--- src/rtl/map_pkg.sv ---
// Shared constants and types for the map RAM arbiter: map geometry, cell and
// orientation encodings, grant and read-tag types.
package map_pkg;

  localparam int ROWS         = 10;
  localparam int COLS         = 20;
  localparam int ADDR_W       = 8;
  localparam int STARVE_LIMIT = 4;

  typedef enum logic [2:0] {
    CELL_EMPTY   = 3'd0,
    CELL_WALL    = 3'd1,
    CELL_BARRIER = 3'd2,
    CELL_TRASH   = 3'd7
  } cell_e;

  typedef enum logic [1:0] {
    NORTH = 2'd0,
    SOUTH = 2'd1,
    EAST  = 2'd2,
    WEST  = 2'd3
  } orient_e;

  // Reads of cells outside the playfield look like walls to both requesters.
  localparam logic [2:0] OOB_VALUE = CELL_WALL;

  typedef enum logic [1:0] {
    GNT_NONE  = 2'd0,
    GNT_WORLD = 2'd1,
    GNT_VGA   = 2'd2
  } grant_e;

  typedef enum logic {
    PORT_WORLD = 1'b0,
    PORT_VGA   = 1'b1
  } port_e;

  typedef struct packed {
    logic  valid;
    port_e port;
    logic  oob;
  } rd_tag_t;

  function automatic grant_e pick_grant(input logic v_elig, input logic w_elig,
                                        input logic starved);
    if (v_elig && !(w_elig && starved)) return GNT_VGA;
    if (w_elig)                         return GNT_WORLD;
    return GNT_NONE;
  endfunction

endpackage

--- src/rtl/map_addr_calc.sv ---
// Combinational (row, col) to linear RAM address with playfield range check.
module map_addr_calc
  import map_pkg::*;
#(
  parameter int ROWS   = map_pkg::ROWS,
  parameter int COLS   = map_pkg::COLS,
  parameter int ADDR_W = map_pkg::ADDR_W
) (
  input  logic [5:0]        row_i,
  input  logic [5:0]        col_i,
  output logic [ADDR_W-1:0] addr_o,
  output logic              oob_o
);

  localparam int CW = ADDR_W + 4;

  logic [CW-1:0] lin;
  logic          row_bad;
  logic          col_bad;
  logic          addr_ovf;

  always_comb begin
    lin      = CW'(row_i) * CW'(COLS) + CW'(col_i);
    row_bad  = (row_i == 6'd0) || (32'(row_i) > ROWS);
    col_bad  = (col_i == 6'd0) || (32'(col_i) > COLS);
    // Guards against a parameter set whose map does not fit the RAM.
    addr_ovf = |lin[CW-1:ADDR_W];
    oob_o    = row_bad | col_bad | addr_ovf;
    addr_o   = lin[ADDR_W-1:0];
  end

endmodule

--- src/rtl/map_arbiter.sv ---
// Single-port map RAM arbiter: VGA has fixed priority, the world port has a
// starvation guard; reads return on a fixed two-edge latency.
module map_arbiter
  import map_pkg::*;
#(
  parameter int         ROWS         = map_pkg::ROWS,
  parameter int         COLS         = map_pkg::COLS,
  parameter int         ADDR_W       = map_pkg::ADDR_W,
  parameter int         STARVE_LIMIT = map_pkg::STARVE_LIMIT,
  parameter logic [2:0] OOB_VALUE    = map_pkg::OOB_VALUE
) (
  input  logic              clock,
  input  logic              reset,
  input  logic              w_req,
  input  logic              w_we,
  input  logic [5:0]        w_row,
  input  logic [5:0]        w_col,
  input  logic [2:0]        w_wdata,
  output logic              w_ack,
  output logic              w_rvalid,
  output logic [2:0]        w_rdata,
  input  logic              v_req,
  input  logic [5:0]        v_row,
  input  logic [5:0]        v_col,
  output logic              v_ack,
  output logic              v_rvalid,
  output logic [2:0]        v_rdata,
  output logic              mem_en,
  output logic              mem_we,
  output logic [ADDR_W-1:0] mem_addr,
  output logic [2:0]        mem_wdata,
  input  logic [2:0]        mem_rdata
);

  localparam int SW = $clog2(STARVE_LIMIT + 1);

  logic [ADDR_W-1:0] w_addr;
  logic [ADDR_W-1:0] v_addr;
  logic              w_oob;
  logic              v_oob;

  map_addr_calc #(.ROWS(ROWS), .COLS(COLS), .ADDR_W(ADDR_W)) u_w_addr (
    .row_i  (w_row),
    .col_i  (w_col),
    .addr_o (w_addr),
    .oob_o  (w_oob)
  );

  map_addr_calc #(.ROWS(ROWS), .COLS(COLS), .ADDR_W(ADDR_W)) u_v_addr (
    .row_i  (v_row),
    .col_i  (v_col),
    .addr_o (v_addr),
    .oob_o  (v_oob)
  );

  logic              w_ack_q,     w_ack_d;
  logic              v_ack_q,     v_ack_d;
  logic              mem_en_q,    mem_en_d;
  logic              mem_we_q,    mem_we_d;
  logic [ADDR_W-1:0] mem_addr_q,  mem_addr_d;
  logic [2:0]        mem_wdata_q, mem_wdata_d;
  logic              w_rvalid_q,  w_rvalid_d;
  logic              v_rvalid_q,  v_rvalid_d;
  logic [2:0]        w_rdata_q,   w_rdata_d;
  logic [2:0]        v_rdata_q,   v_rdata_d;
  logic [SW-1:0]     starve_q,    starve_d;
  rd_tag_t           tag1_q,      tag1_d;
  rd_tag_t           tag2_q,      tag2_d;

  grant_e            gnt;
  logic              w_elig;
  logic              v_elig;
  logic              starved;
  logic [2:0]        rd_sel;

  always_comb begin
    // A port whose ack is still high is mid-handshake and must not be re-granted.
    w_elig  = w_req & ~w_ack_q;
    v_elig  = v_req & ~v_ack_q;
    starved = (starve_q == SW'(STARVE_LIMIT));
    gnt     = pick_grant(v_elig, w_elig, starved);

    if (gnt == GNT_WORLD || !w_req) begin
      starve_d = '0;
    end else if (gnt == GNT_VGA && !starved) begin
      starve_d = starve_q + SW'(1);
    end else begin
      starve_d = starve_q;
    end

    w_ack_d     = 1'b0;
    v_ack_d     = 1'b0;
    mem_en_d    = 1'b0;
    mem_we_d    = 1'b0;
    mem_addr_d  = '0;
    mem_wdata_d = '0;
    tag1_d      = '{valid: 1'b0, port: PORT_WORLD, oob: 1'b0};

    case (gnt)
      GNT_WORLD: begin
        w_ack_d  = 1'b1;
        mem_en_d = ~w_oob;
        if (!w_oob) begin
          mem_addr_d  = w_addr;
          mem_we_d    = w_we;
          mem_wdata_d = w_wdata;
        end
        tag1_d = '{valid: ~w_we, port: PORT_WORLD, oob: w_oob};
      end
      GNT_VGA: begin
        v_ack_d  = 1'b1;
        mem_en_d = ~v_oob;
        if (!v_oob) begin
          mem_addr_d = v_addr;
        end
        tag1_d = '{valid: 1'b1, port: PORT_VGA, oob: v_oob};
      end
      default: ;
    endcase

    tag2_d = tag1_q;

    // OOB reads never touched the RAM, so their data is substituted here.
    rd_sel     = tag2_q.oob ? OOB_VALUE : mem_rdata;
    w_rvalid_d = tag2_q.valid && (tag2_q.port == PORT_WORLD);
    v_rvalid_d = tag2_q.valid && (tag2_q.port == PORT_VGA);
    w_rdata_d  = w_rvalid_d ? rd_sel : 3'd0;
    v_rdata_d  = v_rvalid_d ? rd_sel : 3'd0;
  end

  always_ff @(posedge clock or posedge reset) begin
    if (reset) begin
      w_ack_q     <= 1'b0;
      v_ack_q     <= 1'b0;
      mem_en_q    <= 1'b0;
      mem_we_q    <= 1'b0;
      mem_addr_q  <= '0;
      mem_wdata_q <= '0;
      w_rvalid_q  <= 1'b0;
      v_rvalid_q  <= 1'b0;
      w_rdata_q   <= '0;
      v_rdata_q   <= '0;
      starve_q    <= '0;
      tag1_q      <= '{valid: 1'b0, port: PORT_WORLD, oob: 1'b0};
      tag2_q      <= '{valid: 1'b0, port: PORT_WORLD, oob: 1'b0};
    end else begin
      w_ack_q     <= w_ack_d;
      v_ack_q     <= v_ack_d;
      mem_en_q    <= mem_en_d;
      mem_we_q    <= mem_we_d;
      mem_addr_q  <= mem_addr_d;
      mem_wdata_q <= mem_wdata_d;
      w_rvalid_q  <= w_rvalid_d;
      v_rvalid_q  <= v_rvalid_d;
      w_rdata_q   <= w_rdata_d;
      v_rdata_q   <= v_rdata_d;
      starve_q    <= starve_d;
      tag1_q      <= tag1_d;
      tag2_q      <= tag2_d;
    end
  end

  assign w_ack     = w_ack_q;
  assign v_ack     = v_ack_q;
  assign mem_en    = mem_en_q;
  assign mem_we    = mem_we_q;
  assign mem_addr  = mem_addr_q;
  assign mem_wdata = mem_wdata_q;
  assign w_rvalid  = w_rvalid_q;
  assign v_rvalid  = v_rvalid_q;
  assign w_rdata   = w_rdata_q;
  assign v_rdata   = v_rdata_q;

endmodule

--- config.mk ---
export PLATFORM = ihp-sg13g2
export DESIGN_NAME = map_arbiter
export DESIGN_NICKNAME = d
export VERILOG_FILES = /design/src/rtl/map_pkg.sv /design/src/rtl/map_addr_calc.sv /design/src/rtl/map_arbiter.sv
export SDC_FILE = /design/constraint.sdc
export NUM_CORES = 1
export LEC_CHECK = 0
export BUFFER_PORTS_ARGS = -buffer_cell sg13g2_buf_2
export CAP_MARGIN = 15
export CORE_MARGIN = 20
export CORE_UTILIZATION = 52
export DETAILED_ROUTE_END_ITERATION = 10
export PLACE_DENSITY = 0.8
export SYNTH_ARGS = -nofsm -noshare
export SYNTH_HDL_FRONTEND = slang
export SYNTH_SLANG_ARGS = --single-unit
--- constraint.sdc ---
create_clock -name clock -period 1.8 [get_ports clock]
set_clock_uncertainty 0.2 [all_clocks]
set_input_delay 0.36 -clock clock [delete_from_list [all_inputs] [get_ports clock]]
set_output_delay 0.36 -clock clock [all_outputs]
set_load 0.02 [all_outputs]
==> impl.org, run 1 <==
** Status
- Outcome :: completed

** Global routing
- Total congestion overflow :: 0
- The number of antenna violations at the first check in global routing came to 0.
- Largest net degree at the start of global routing :: 9
- Vias in the first global route :: between 1500 and 2000
- First-pass GRT wire length :: about 9700 um
- Total routing usage reported by global routing :: around 6%

** Power
- Leakage power total :: about 140 nW
- P per Cell Area :: around 370 nW/um^2
- Across the VDD grid, the largest voltage drop is approximately 1900 uV.

** Critical path
- Highest net fanout along the worst path :: 5
- Worst flop-to-flop path startpoint :: starve_q[1]
- STA classifies the critical path endpoint as a flop.
- Setup crit end :: mem_addr[6]
- For the worst flop-to-flop path, the logic depth is 7.
- The setup path with the least slack is of type in -> reg.
- For the worst setup path, the data required time is around 1.7 ns.
- Origin of the worst setup path :: w_row[3]
- Arrival @ worst endpoint :: roughly 1.4 ns
- Worst-case register-to-register setup slack :: approximately 0.57 ns
- Worst flop-to-flop path endpoint :: mem_addr[5]
- Kind of start point of the critical path :: input pin

** Timing
- Transition time of the tightest slew-check pin :: between 0.2 and 0.25 ns
- Achievable clock frequency :: 670 MHz
- Fraction of the cycle the final worst path needs :: between 80% and 90%
- Setup TNS Final :: 0 ns
- Post-route worst hold slack :: around 0.035 ns
- The hold violation count in the final report is 0.
- Pins Over Slew Limit :: 0
- Pins over their fanout limit :: 0
- Final number of setup-violating endpoints :: 0
- RSZ-0062 raised after global routing :: no
- Clock period minus worst slack :: ~1.5 ns
- The worst pin sits at a relative slew slack of approximately nine tenths.

** Clock tree
- Worst skew pair latency :: about 0.21 ns
- Clock-pin slew was measured on the worst setup and hold paths at roughly 0.04 ns.
- TritonCTS built the clock tree.
- Number of hold buffers added after CTS :: 2
- Post-cts sizing count :: 0
- Total CTS buffers :: 9
- Total number of clock tree sinks :: 31
- In this run the post-CTS setup repair buffer count came out at 0.
- The H-tree was split into 3 levels.
- The tree is rooted in a buf_4.
- Clock tree buffer depth :: 2

** Synth
- Counting flops and latches in the post-synthesis netlist gives 31.
- After technology mapping, the gate count stands at 213.
- Share of the synthesized area in the top cell type :: a little under half
- The number of different library cells used by synthesis comes to 28.
- The share of the Yosys chip area taken by registers is 45.5%.
- In the post-synthesis netlist, the biggest area contributors are dfrbpq_1, o21ai_1, xnor2_1.
- The number of nets in the synthesized netlist is between 200 and 250.
- Sorting the synthesized cells by how often they occur yields dfrbpq_1, o21ai_1, nand2_1, xnor2_1, nor2_1.
- Each instance of the synthesized netlist takes up on average 15.7 sq um.
- Total number of yosys warnings :: 1
- Of all cell types, the one taking the most synthesized area is dfrbpq_1.
- Among all flip-flop cells after synthesis, the most frequent one is dfrbpq_1.
- Cell with the most instances after synthesis :: dfrbpq_1
- Post-synthesis cell area :: 3340 sq um

** Cells and area
- The repair_antennas step left the layout with diodes totalling 0.
- Proportion of layout cells with a drive suffix above 1 :: around a quarter
- Layout net count :: between 300 and 400
- Counting the fill cells in the layout gives ~320.
- Compared with the post-synthesis result, the final layout area differs by 21.7%.

** Route
- Number of DRC violations after detailed routing :: 0
- Detailed routing inserted a total of between 1500 and 2000 vias.
- Number of detailed-route iterations in the first pass :: 4
- Vias/cell :: 5.54
- Initial DRC Count :: 80
- Antenna viol nets, final :: 0
- DRT Wirelength :: between 6000 and 7000 um
- After detailed routing, the average wire length per cell comes to around 21 um.

** Die
- DIE HEIGHT :: approximately 120 um
- Floorplan die width :: 120 um
- The design received a total of 0 well taps at floorplan.
- Die ar. :: 14400 sq um
- The initial utilization of the core area, before any placement, comes to around 55%.
- After floorplanning, the core was divided into 20 placement rows.
- During I/O placement, the number of pins put on the boundary was 58.
- Core Box Area :: 6020 sq um

** Placement
- Routability-driven placement finished with a final weighted congestion of about 0.54.
- Detail Placement HPWL :: between 5000 and 6000 um
- Port buffering added between 50 and 60 buffers.

** Min path
- The tightest min-delay check is of the reg -> reg type.

** Job
- Number of max-cap violations :: 0
worst min-delay path by stage:
stage / from / to / slack, ns / cells past startpoint
6_report: tag1_q[1] / tag2_q[1] / 0.04 / 0
2_1_floorplan: tag1_q[0] / tag2_q[0] / -0.02 / 0
3_5_place_dp: tag1_q[0] / tag2_q[0] / -0.009 / 0
4_1_cts: tag1_q[1] / tag2_q[1] / 0.04 / 0
3_3_place_gp: tag1_q[0] / tag2_q[0] / -0.01 / 0
5_1_grt: tag1_q[1] / tag2_q[1] / 0.04 / 0
layout by cell type, fill, tap and decap left out:
master / synthesis / final
buf_2: 6 / 60
dfrbpq_1: 31 / 31
o21ai_1: 28 / 28
nand2_1: 16 / 16
xnor2_1: 16 / 16
buf_1: 3 / 16
nor2_1: 13 / 13
a21oi_1: 11 / 11
xor2_1: 11 / 11
and2_1: 11 / 11
nand2b_1: 10 / 10
buf_4: 2 / 9
nor3_1: 8 / 8
inv_1: 6 / 7
a21o_1: 7 / 7
nor2b_1: 5 / 5
nor4_1: 5 / 5
nand3_1: 5 / 5
or2_1: 4 / 4
a22oi_1: 3 / 3
nand4_1: 2 / 2
and3_1: 2 / 2
and4_1: 2 / 2
nand3b_1: 2 / 2
dlygate4sd3_1: 0 / 2
mux2_1: 1 / 1
or4_1: 1 / 1
a221oi_1: 1 / 1
nor2_2: 1 / 1
cell families after synthesis:
family / after synthesis / share of synthesized area [%]
and+or+nand+nor: 87 / 23.4
AOI/OAI and AO/OA: 50 / 14.7
DFF: 31 / 45.5
xor gates and xnor gates: 27 / 11.7
buffers and inverters: 17 / 4.13
muxes: 1 / 0.543
routing by layer:
layer,GRT usage [%],wire [um],share of wire [%]
Metal5,0,7,0.11
Metal4,0,88,1.4
Metal3,9.55,2780,45
Metal2,15.2,3310,53
state kept, by name, summed over array words and instances (netlist names):
signal and flops:
tag2_q 3, mem_wdata 3, v_rdata 3, w_rdata 3, w_rvalid 1, tag1_q 3, mem_en 1, mem_addr 8
starve_q 3, mem_we 1, v_rvalid 1, w_ack 1
power breakdown:
group | total, W | switching (W) | internal, W
Clock | 0.000327 | 0.000143 | 0.000184
Combinational | 0.000223 | 0.000120 | 0.000103
Sequential | 0.000971 | 0.00000844 | 0.000963
through the flow:
step / worst slack (ns) / cell area [sq um] / instances / utilization, % / power [W]
finish: 0.307 / 4060 / 290 / 67.4 / 0.00152
global route: 0.226 / 4060 / 290 / 67.4 / 0.00158
CTS: 0.307 / 4060 / 290 / 67.4 / 0.00153
detailed placement: 0.0913 / 3890 / 278 / 64.6 / 0.00120
global placement: 0.137 / 3890 / 278 / 64.6 / 0.00119
floorplan: 0.294 / 3340 / 213 / - / 0.00112
worst max-delay path, stage by stage:
cell     delay (ns)
buf_2          0.07
buf_1          0.13
xor2_1         0.14
xnor2_1        0.14
nor4_1         0.07
nor3_1         0.19
xor2_1         0.15
nand2_1        0.07
o21ai_1        0.04
final cells by class:
| type | count | area (sq um) | area share (%) |
|---|---|---|---|
| Multi-Input combinational cell | 165 | 1680 | 41.4 |
| Sequential cell | 31 | 1520 | 37.4 |
| Timing Repair Buffer | 78 | 693 | 17.1 |
| Clock buffer | 9 | 131 | 3.22 |
| Inverter | 6 | 32.7 | 0.804 |
| Clock inverter | 1 | 5.44 | 0.134 |
(Power assumes the default switching activity.)
==> inputs of run 2 (changes only) <==
--- a/config.mk
+++ b/config.mk
@@ -5,12 +5,13 @@
 export SDC_FILE = /design/constraint.sdc
 export NUM_CORES = 1
 export LEC_CHECK = 0
+export ABC_AREA = 1
 export BUFFER_PORTS_ARGS = -buffer_cell sg13g2_buf_2
 export CAP_MARGIN = 15
 export CORE_MARGIN = 20
 export CORE_UTILIZATION = 52
 export DETAILED_ROUTE_END_ITERATION = 10
-export PLACE_DENSITY = 0.8
+export PLACE_DENSITY = 0.81
 export SYNTH_ARGS = -nofsm -noshare
 export SYNTH_HDL_FRONTEND = slang
 export SYNTH_SLANG_ARGS = --single-unit
==> constraint.sdc (replaced) <==
create_clock -name clock -period 1.5 [get_ports clock]
set_clock_uncertainty 0.2 [all_clocks]
set_input_delay 0.3 -clock clock [delete_from_list [all_inputs] [get_ports clock]]
set_output_delay 0.3 -clock clock [all_outputs]
set_load 0.02 [all_outputs]
==> run 2 against run 1 <==
Compared with the run above:
- the run now ends with negative hold slack unresolved
- via count decreased by 6.2%
- sequential power increased by 24%
- highest routed layer is now Metal4
- largest cell class is now flip-flops and latches
- critical endpoint is now mem_addr[0]
- sequential cell count unchanged
==> impl.org, run 2 <==
** Status
- Outcome :: finished with violations
- Violations in the final reports :: negative hold slack

** Route
- Sum of routed wire segments on Metal2 :: 3140 um (-5.3%)
- Average wire per cell in the routed design :: 19.9 um (-6.7%)
- The number of iterations in the first detailed-routing pass was 4 (unchanged).
- WL Metal4 :: 73 um (-17%)
- Vias/cell :: 5.20 (-6.2%)
- The total number of vias was 1508 (-6.2%).
- DRT Wirelength :: 5780 um (-6.7%)
- The final routed DRC violation total came to 0 (unchanged).
- Initial DRC Count :: 46 (-43%)
- Wire length on Metal3 :: 2570 um (-7.8%)
- Antenna viol nets, final :: 0 (unchanged)

** Critical path
- By startpoint and endpoint, the worst setup path is classified as reg -> reg.
- Kind of start point of the critical path :: flop
- The required time at the worst-slack endpoint is 1.37 ns (-0.31 ns).
- Arrival @ worst endpoint :: 1.18 ns (-0.20 ns)
- The top fanout value on the critical path was 8 (+3).
- STA classifies the critical path endpoint as a flop.

** Clock tree
- The CTS H-tree depth is 3 (unchanged).
- The clock latency on the worst-skew pair is 0.21 ns (about the same).
- TritonCTS built the clock tree.
- The clock sink count came to 31 (unchanged).
- In this run the clock root is driven by a buf_4.
- Clock slew seen by the registers of the worst setup and hold paths :: 0.03 ns (about the same)
- The largest buffer count on any clock path was 2 (unchanged).
- Total CTS buffers :: 9 (unchanged)

** Power
- The maximum ir drop on the vdd rail is 3430 uV (+78%).
- The cell internal power dissipation is 0.00152 W (+22%).
- The share of power burned in combinational logic came to 14.3% (-0.4 points).
- The fraction of power consumed by the clock network came to 21.2% (-0.3 points).
- P per Cell Area :: 492 nW/um^2 (+31%)
- Switching fraction of total power :: 18.3% (+0.42 points)
- Leakage power total :: 125 nW (-13%)
- Switching component of the power :: 0.000341 W (+25%)
- Proportion of power drawn by flip-flops and latches :: 64.5% (+0.7 points)

** Synth
- The number of storage elements in the synthesis netlist came to 31 (unchanged).
- Post-Synthesis Mean Instance Area :: 14.2 sq um (-9.1%)
- Combinational family with the most area after synthesis :: simple AND/OR/NAND/NOR gates
- The multiplexer area fraction after synthesis was 0% (-0.54 points).
- The fraction of synthesized cell area taken by the top area cell type came to 49.8% (+4.3 points).
- The number of nets produced by synthesis is 249 (+0.40%).
- Cell with the most instances after synthesis :: nand2_1
- The cell area after synthesis came to 3050 sq um (-8.7%).
- Synth top area cells :: dfrbpq_1, nand2_1, inv_1
- Sorting the synthesized cells by how often they occur yields nand2_1, inv_1, dfrbpq_1, nor2_1, o21ai_1.
- Most common flop cell mapped by yosys :: dfrbpq_1
- The unique cell type count in the Yosys netlist is 21 (-25%).
- The synthesized-area fraction occupied by ao, oa, aoi and oai cells is 9.52% (-5.1 points).
- The simple-gate share of the synthesized area was 27.5% (+4.1 points).
- The synthesized design spends more area on one cell type than any other, namely dfrbpq_1.
- Number of standard cells after synthesis :: 214 (+0.47%)
- The share of the yosys chip area belonging to registers was 49.8% (+4.3 points).
- Xor and xnor fraction of the mapped netlist area :: 6.67% (-5.1 points)
- The yosys synthesis warning count is 1 (unchanged).

** Die
- Die ar. :: 13600 sq um (-5.8%)
- The area of the core came to 5480 sq um (-9.0%).
- DIE HEIGHT :: 117 um (-3.0%)
- The horizontal die dimension was 117 um (-3.0%).
- Number of rows in the core area :: 19 (-5.0%)
- The I/O pin total is 58 (unchanged).
- The initial core utilization was 55.6% (+0.19 points).
- The tap cell instance count was 0 (unchanged).

** Global routing
- Antenna violations before repair :: 0 (unchanged)
- Total congestion overflow :: 0 (unchanged)
- The via count of the first global-routing pass came to 1510 (-8.0%).
- The wire length of the first global-routing pass was 9050 um (-6.8%).
- Largest net degree at the start of global routing :: 9 (unchanged)
- The combined global-route utilization of all metal layers was 5.98% (-0.023 points).

** Cells and area
- The total area of multi-input combinational cells was 1330 sq um (-21%).
- The number of nets in the layout was 326 (unchanged).
- The area of all sequential standard cells is 1520 sq um (unchanged).
- The flip-flop count of the largest register after layout came to 8 (unchanged).
- Proportion of layout cells with a drive suffix above 1 :: 25.2% (+1.0 points)
- From synthesis to final layout, the design area changed by 24.5%.
- Final core occ :: 69.2% (+1.8 points)
- The number of diodes came to 0 (unchanged).
- The top cell types in the final layout, fill and taps aside, are buf_2, nand2_1, inv_1.
- The number of fill cells came to 285 (-11%).
- Most frequent standard cell in the layout excluding fill and tap cells :: buf_2
- Total non-filler cell area in the finished layout :: 3790 sq um (-6.6%)

** Timing
- Headroom to the max-slew limit :: 91.9% (+1.3 points)
- The slack of the critical path is 0.198 ns (-0.109 ns).
- The minimum hold slack came to -0.00286 ns (-0.0380 ns).
- The max-fanout violation count came to 0 (unchanged).
- The number of setup violations in the final report is 0 (unchanged).
- Pins Over Slew Limit :: 0 (unchanged)
- The hold violation count in the final report was 1 (+1).
- Setup TNS Final :: 0 ns (unchanged)
- Achievable clock frequency :: 768 MHz
- After layout, the worst path uses slightly below 90% of the clock period.
- The actual slew at the worst max-slew pin was 0.204 ns (-0.0331 ns).
- Setup repair after global routing left no endpoint under its margin.
- Clock period minus worst slack :: 1.30 ns

** Min path
- Tightest Hold Check Type :: reg -> reg

** Placement
- Detail Placement HPWL :: 4830 um (-5.7%)
- Routability-driven placement congestion ratio :: 0.549 (+2.6%)
- PortBufs :: 57 (unchanged)
- The minimum setup slack after placement is 0.00198 ns (-0.0893 ns).
- Cell area after placement :: 3640 sq um (-6.5%)

** Job
- Number of max-cap violations :: 0 (unchanged)
[run 2: cell types whose count changed after synthesis, sizes merged, moves of 6 or more]
cell	before	now
inv	6	36
nand2	16	37
buf	11	0
and2	11	1
o21ai	28	19
xnor2	16	8
nor2	14	21
a21o	7	1
[run 2: final cells by class]
cell class,count,share of cell area (%)
clock buffer,9,3.44
clock inverter,1,0.143
inverter,36,5.21
multi-input combinational,147,35.1
sequential,31,40.0
timing repair buffer,66,16.1
[run 2: through the flow]
| stage | std cells | power, W |
|---|---|---|
| 4_1_cts | 290 | 0.00187 |
| 5_1_grt | 290 | 0.00194 |
| 6_report | 290 | 0.00186 |
| 3_3_place_gp | 279 | 0.00147 |
| 3_5_place_dp | 279 | 0.00148 |
| 2_1_floorplan | 214 | 0.00137 |
[run 2: final timing paths]
check / slack, ns / end / cells past startpoint / startpoint
worst max-delay path: 0.20 / mem_addr[0] / 6 / starve_q[0]
worst min-delay path: -0.003 / tag2_q[2] / 0 / tag1_q[2]
worst max register to register: 0.20 / mem_addr[0] / 6 / starve_q[0]
worst min register to register: -0.003 / tag2_q[2] / 0 / tag1_q[2]
max in group asynchronous: 0.59 / v_rdata[2] / 3 / reset
min in group asynchronous: 0.24 / mem_wdata[2] / 2 / reset
[run 2: power groups by stage]
stage          Sequential (W)  Clock (W)  Combinational, W
2_1_floorplan         0.00123          0          0.000139
3_3_place_gp          0.00121          0          0.000257
3_5_place_dp          0.00121          0          0.000262
4_1_cts               0.00120   0.000404          0.000268
5_1_grt               0.00121   0.000433          0.000297
6_report              0.00120   0.000395          0.000266
[run 2: timing repair]
item,in CTS,in global routing
hold buffers,1,0
hold endpoints to repair,1,0
resized for setup,0,0
setup buffers,0,0
[run 2: cells by family after synthesis]
family,Yosys count
DFF,31
buffers and inverters,36
and+or+nand+nor,102
xor gates and xnor gates,14
AOI/OAI and AO/OA,31
[run 2: per-layer routing]
| layer | GRT usage, % | share of wire, % | up-vias |
|---|---|---|---|
| Metal2 | 15.1 | 54 | 641 |
| Metal5 | 0 | 0 | - |
| Metal3 | 9.52 | 44 | 16 |
| Metal1 | - | - | 851 |
| Metal4 | 0.0692 | 1.3 | 0 |
[run 2: worst max-delay path, cell delays in order, from the launching register on]
cell,delay (ns)
dfrbpq_1,0.20
nand2b_1,0.09
o21ai_1,0.15
nand2_1,0.16
nor2_2,0.16
inv_2,0.11
o21ai_1,0.10
==> inputs of run 3 (changes only) <==
--- a/config.mk
+++ b/config.mk
@@ -11,7 +11,8 @@
 export CORE_MARGIN = 20
 export CORE_UTILIZATION = 52
 export DETAILED_ROUTE_END_ITERATION = 10
-export PLACE_DENSITY = 0.81
+export PLACE_DENSITY = 0.8
 export SYNTH_ARGS = -nofsm -noshare
 export SYNTH_HDL_FRONTEND = slang
+export SYNTH_HIERARCHICAL = 1
 export SYNTH_SLANG_ARGS = --single-unit
==> run 3 against run 2 <==
Compared with the run above:
- the flow now finishes without violations
- power down 0.77%
- fmax decreased by 0.31%
- via count rose by 7.0%
- non-clock buffer count grew 11
- final area increased by 6.6%
- largest cell class is now multi-input combinational cells
- largest power group unchanged
==> impl.org, run 3 <==
** Status
- Outcome :: completed

** Placement
- The number of buffer cells added on primary ports came to 57 (unchanged).
- The placed instance count came to 289 (+3.6%).
- The half-perimeter wire length after detailed placement came to 5190 um (+7.3%).
- The placer congestion estimate was 0.529 (-3.6%).

** Critical path
- Highest net fanout along the worst path :: 5 (-3)
- Worst-case register-to-register setup slack :: 0.34 ns (+0.14 ns)
- The worst setup path is launched from an input pin.
- Arrival @ worst endpoint :: 1.20 ns (+0.02 ns)
- The depth of the most critical reg-to-reg path came to 6 (unchanged).
- In this run the critical register-to-register path is captured at mem_addr[4].
- The critical path is of the in -> reg type.
- The worst register-to-register path begins at starve_q[0].
- Tracing the worst setup path back leads to its startpoint at w_row[0].
- The required time at the worst-slack endpoint was 1.39 ns (+0.02 ns).
- The worst setup path is captured at a flop.
- Setup crit end :: mem_addr[7]

** Timing
- The max-fanout violation count came to 0 (unchanged).
- Pins Over Slew Limit :: 0 (unchanged)
- Setup repair after global routing left no endpoint under its margin.
- The maximum achievable frequency is 766 MHz (-0.31%).
- The hold violation count in the final report is 0 (-1).
- Final number of setup-violating endpoints :: 0 (unchanged)
- Fraction of the cycle the final worst path needs :: 87.1% (+0.27 points)
- Clock period minus worst slack :: 1.31 ns (+0.00405 ns)
- Transition time of the tightest slew-check pin :: 0.215 ns (+0.0115 ns)
- Headroom to the max-slew limit :: 91.4% (-0.46 points)

** Synth
- The XOR/XNOR share of the synthesized area was 10.5% (+3.9 points).
- Register bit count reported by yosys :: 31 (unchanged)
- After synthesis, the largest family of logic cells by area is simple AND/OR/NAND/NOR gates.
- Synth top area cells :: dfrbpq_1, xnor2_1, nand2_1
- Syn_nets :: 256 (+2.8%)
- Post-synthesis cell area :: 3300 sq um (+8.4%)
- Number of distinct library cell variants in the gate-level netlist after synthesis :: 24 (+14%)
- In the synthesized netlist the dominant register cell turns out to be dfrbpq_1.
- Simple-gate share of the synthesized area :: 32.5% (+5.0 points)
- The yosys synthesis warning count came to 5 (+4).
- Mux share of post-synthesis cell area :: 0% (unchanged)
- The synthesized netlist cell count is 221 (+3.3%).
- dfrbpq_1 takes more of the synthesized area than any other cell.
- Synth top cells by count :: dfrbpq_1, nand2_1, inv_1, nor2_1, nand4_1
- Post-Synthesis Mean Instance Area :: 15.0 sq um (+5.0%)
- The share of the yosys chip area belonging to registers was 46.0% (-3.9 points).
- The synthesized-area fraction occupied by ao, oa, aoi and oai cells was 4.23% (-5.3 points).
- Share of the synthesized area in the top cell type :: 46.0% (-3.9 points)

** Die
- The area of the core is 5990 sq um (+9.2%).
- Number of rows in the core area :: 20 (+1)
- The total die area came to 14300 sq um (+5.5%).
- The tap cell instance count came to 0 (unchanged).
- Initial standard-cell utilization of the core :: 55.2% (-0.43 points)
- The horizontal die dimension was 120 um (+2.7%).
- The I/O pin total came to 58 (unchanged).
- DIE HEIGHT :: 120 um (+2.7%)

** Clock tree
- Clock tree buffer depth :: 2 (unchanged)
- Clock tree from TritonCTS :: done
- The post-CTS setup repair buffer count was 0 (unchanged).
- Root buffer cell :: buf_4
- The clock transition time at the flip-flop clock pins of the worst setup and hold paths was 0.03 ns (about the same).
- H-tree lvl count :: 3 (unchanged)
- The number of buffers created by CTS is 9 (unchanged).
- Total number of clock tree sinks :: 31 (unchanged)
- Post-cts sizing count :: 0 (unchanged)
- The clock latency on the worst-skew pair came to 0.21 ns (about the same).

** Cells and area
- The number of nets in the layout was 336 (+3.1%).
- The flip-flop count of the largest register after layout is 8 (unchanged).
- The number of fill cells is 315 (+11%).
- From synthesis to final layout, the design area changed by 22.5%.
- The number of diodes is 0 (unchanged).
- Final std cells w/o fill :: 300 (+3.4%)
- Most frequent standard cell in the layout excluding fill and tap cells :: buf_2
- Leaving out fill and tap cells, the most frequent cells in the layout are buf_2, nand2_1, dfrbpq_1.
- The share of final-layout standard cells stronger than drive strength 1 came to 31.3% (+6.2 points).

** Power
- The final total power is 0.00185 W (-0.77%).
- Maximum vdd ir drop :: 2120 uV (-38%)
- P per Cell Area :: 457 nW/um^2 (-7.0%)
- Leakage power total :: 143 nW (+14%)

** Min path
- In this run the worst hold path is classified as reg -> reg.

** Route
- The total number of vias is 1613 (+7.0%).
- The number of nets with antenna violations after detailed routing was 0 (unchanged).
- Average wire per cell in the routed design :: 20.4 um (+2.4%)
- The detailed router's first-iteration violation count is 51 (+11%).
- The final routed DRC violation total was 0 (unchanged).
- The post-detailed-route via-to-cell ratio was 5.38 (+3.4%).
- The number of iterations in the first detailed-routing pass came to 4 (unchanged).
- The wire length after detailed routing came to 6120 um (+6.0%).

** Global routing
- Antenna violations before repair :: 0 (unchanged)
- Total congestion overflow :: 0 (unchanged)
- Vias in the first global route :: 1644 (+8.9%)
- Total routing usage reported by global routing :: 6.31% (+0.33 points)
- The maximum number of pins on one net before global-route repair is 9 (unchanged).
- First-pass GRT wire length :: 9860 um (+9.0%)

** Job
- Number of max-cap violations :: 0 (unchanged)
[run 3: timing repair]
item                                    4_1_cts  5_1_grt
hold buffers                                  1        0
endpoints found under the setup margin        0        0
endpoints found under the hold margin         1        0
[run 3: worst max-delay path, cell delays in order]
cell,delay [ns]
buf_2,0.09
nand2_2,0.07
o21ai_1,0.16
a21oi_2,0.10
inv_1,0.06
a21oi_2,0.07
nand2_2,0.05
nand3_1,0.08
nand2_2,0.05
nand4_1,0.10
nand2_1,0.06
[run 3: cells by family after synthesis]
family                 Yosys count
AO/OA/AOI/OAI                   13
XOR/XNOR                        24
flip-flops                      31
buffers and inverters           33
AND/OR/NAND/NOR                120
[run 3: metrics by stage]
stage	instance area (sq um)	hold WS (ns)	setup slack [ns]	util [%]	setup TNS, ns
global placement	3890	-0.0160	-0.0122	65.0	-0.0122
global route	4050	0.0147	0.101	67.6	0
CTS	4050	0.00866	0.205	67.6	0
finish	4050	0.00924	0.194	67.6	0
floorplan	3300	-0.0164	0.166	-	0
detailed placement	3890	-0.0158	-0.0200	65.0	-0.0200
[run 3: metal layers]
metal | vias to the layer above | global-route usage, % | wire (um)
Metal2 | 706 | 17.8 | 3680
Metal5 | - | 0 | 0
Metal3 | 13 | 8.65 | 2410
Metal1 | 894 | - | -
Metal4 | 0 | 0 | 37
[run 3: worst min path at each step]
stage	start	endpoint	slack [ns]	depth (start not counted)
floorplan	tag1_q[0]	tag2_q[0]	-0.02	0
global placement	tag1_q[2]	tag2_q[2]	-0.02	0
detailed placement	tag1_q[0]	tag2_q[0]	-0.02	0
CTS	tag1_q[2]	tag2_q[2]	0.009	0
global route	tag1_q[2]	tag2_q[2]	0.01	0
finish	tag1_q[2]	tag2_q[2]	0.009	0
[run 3: cell type report]
cell class	instances	area, sq um	share of cell area, %
clock buffer	9	131	3.23
clock inverter	1	5.44	0.135
inverter	25	140	3.45
multi-input combinational	157	1560	38.6
sequential	31	1520	37.5
timing repair buffer	77	689	17.0
[run 3: power by group]
part	total, W	switching [W]	internal (W)
combinational	0.000290	0.000164	0.000126
clock	0.000392	0.000171	0.000220
sequential	0.00117	0.00000994	0.00116
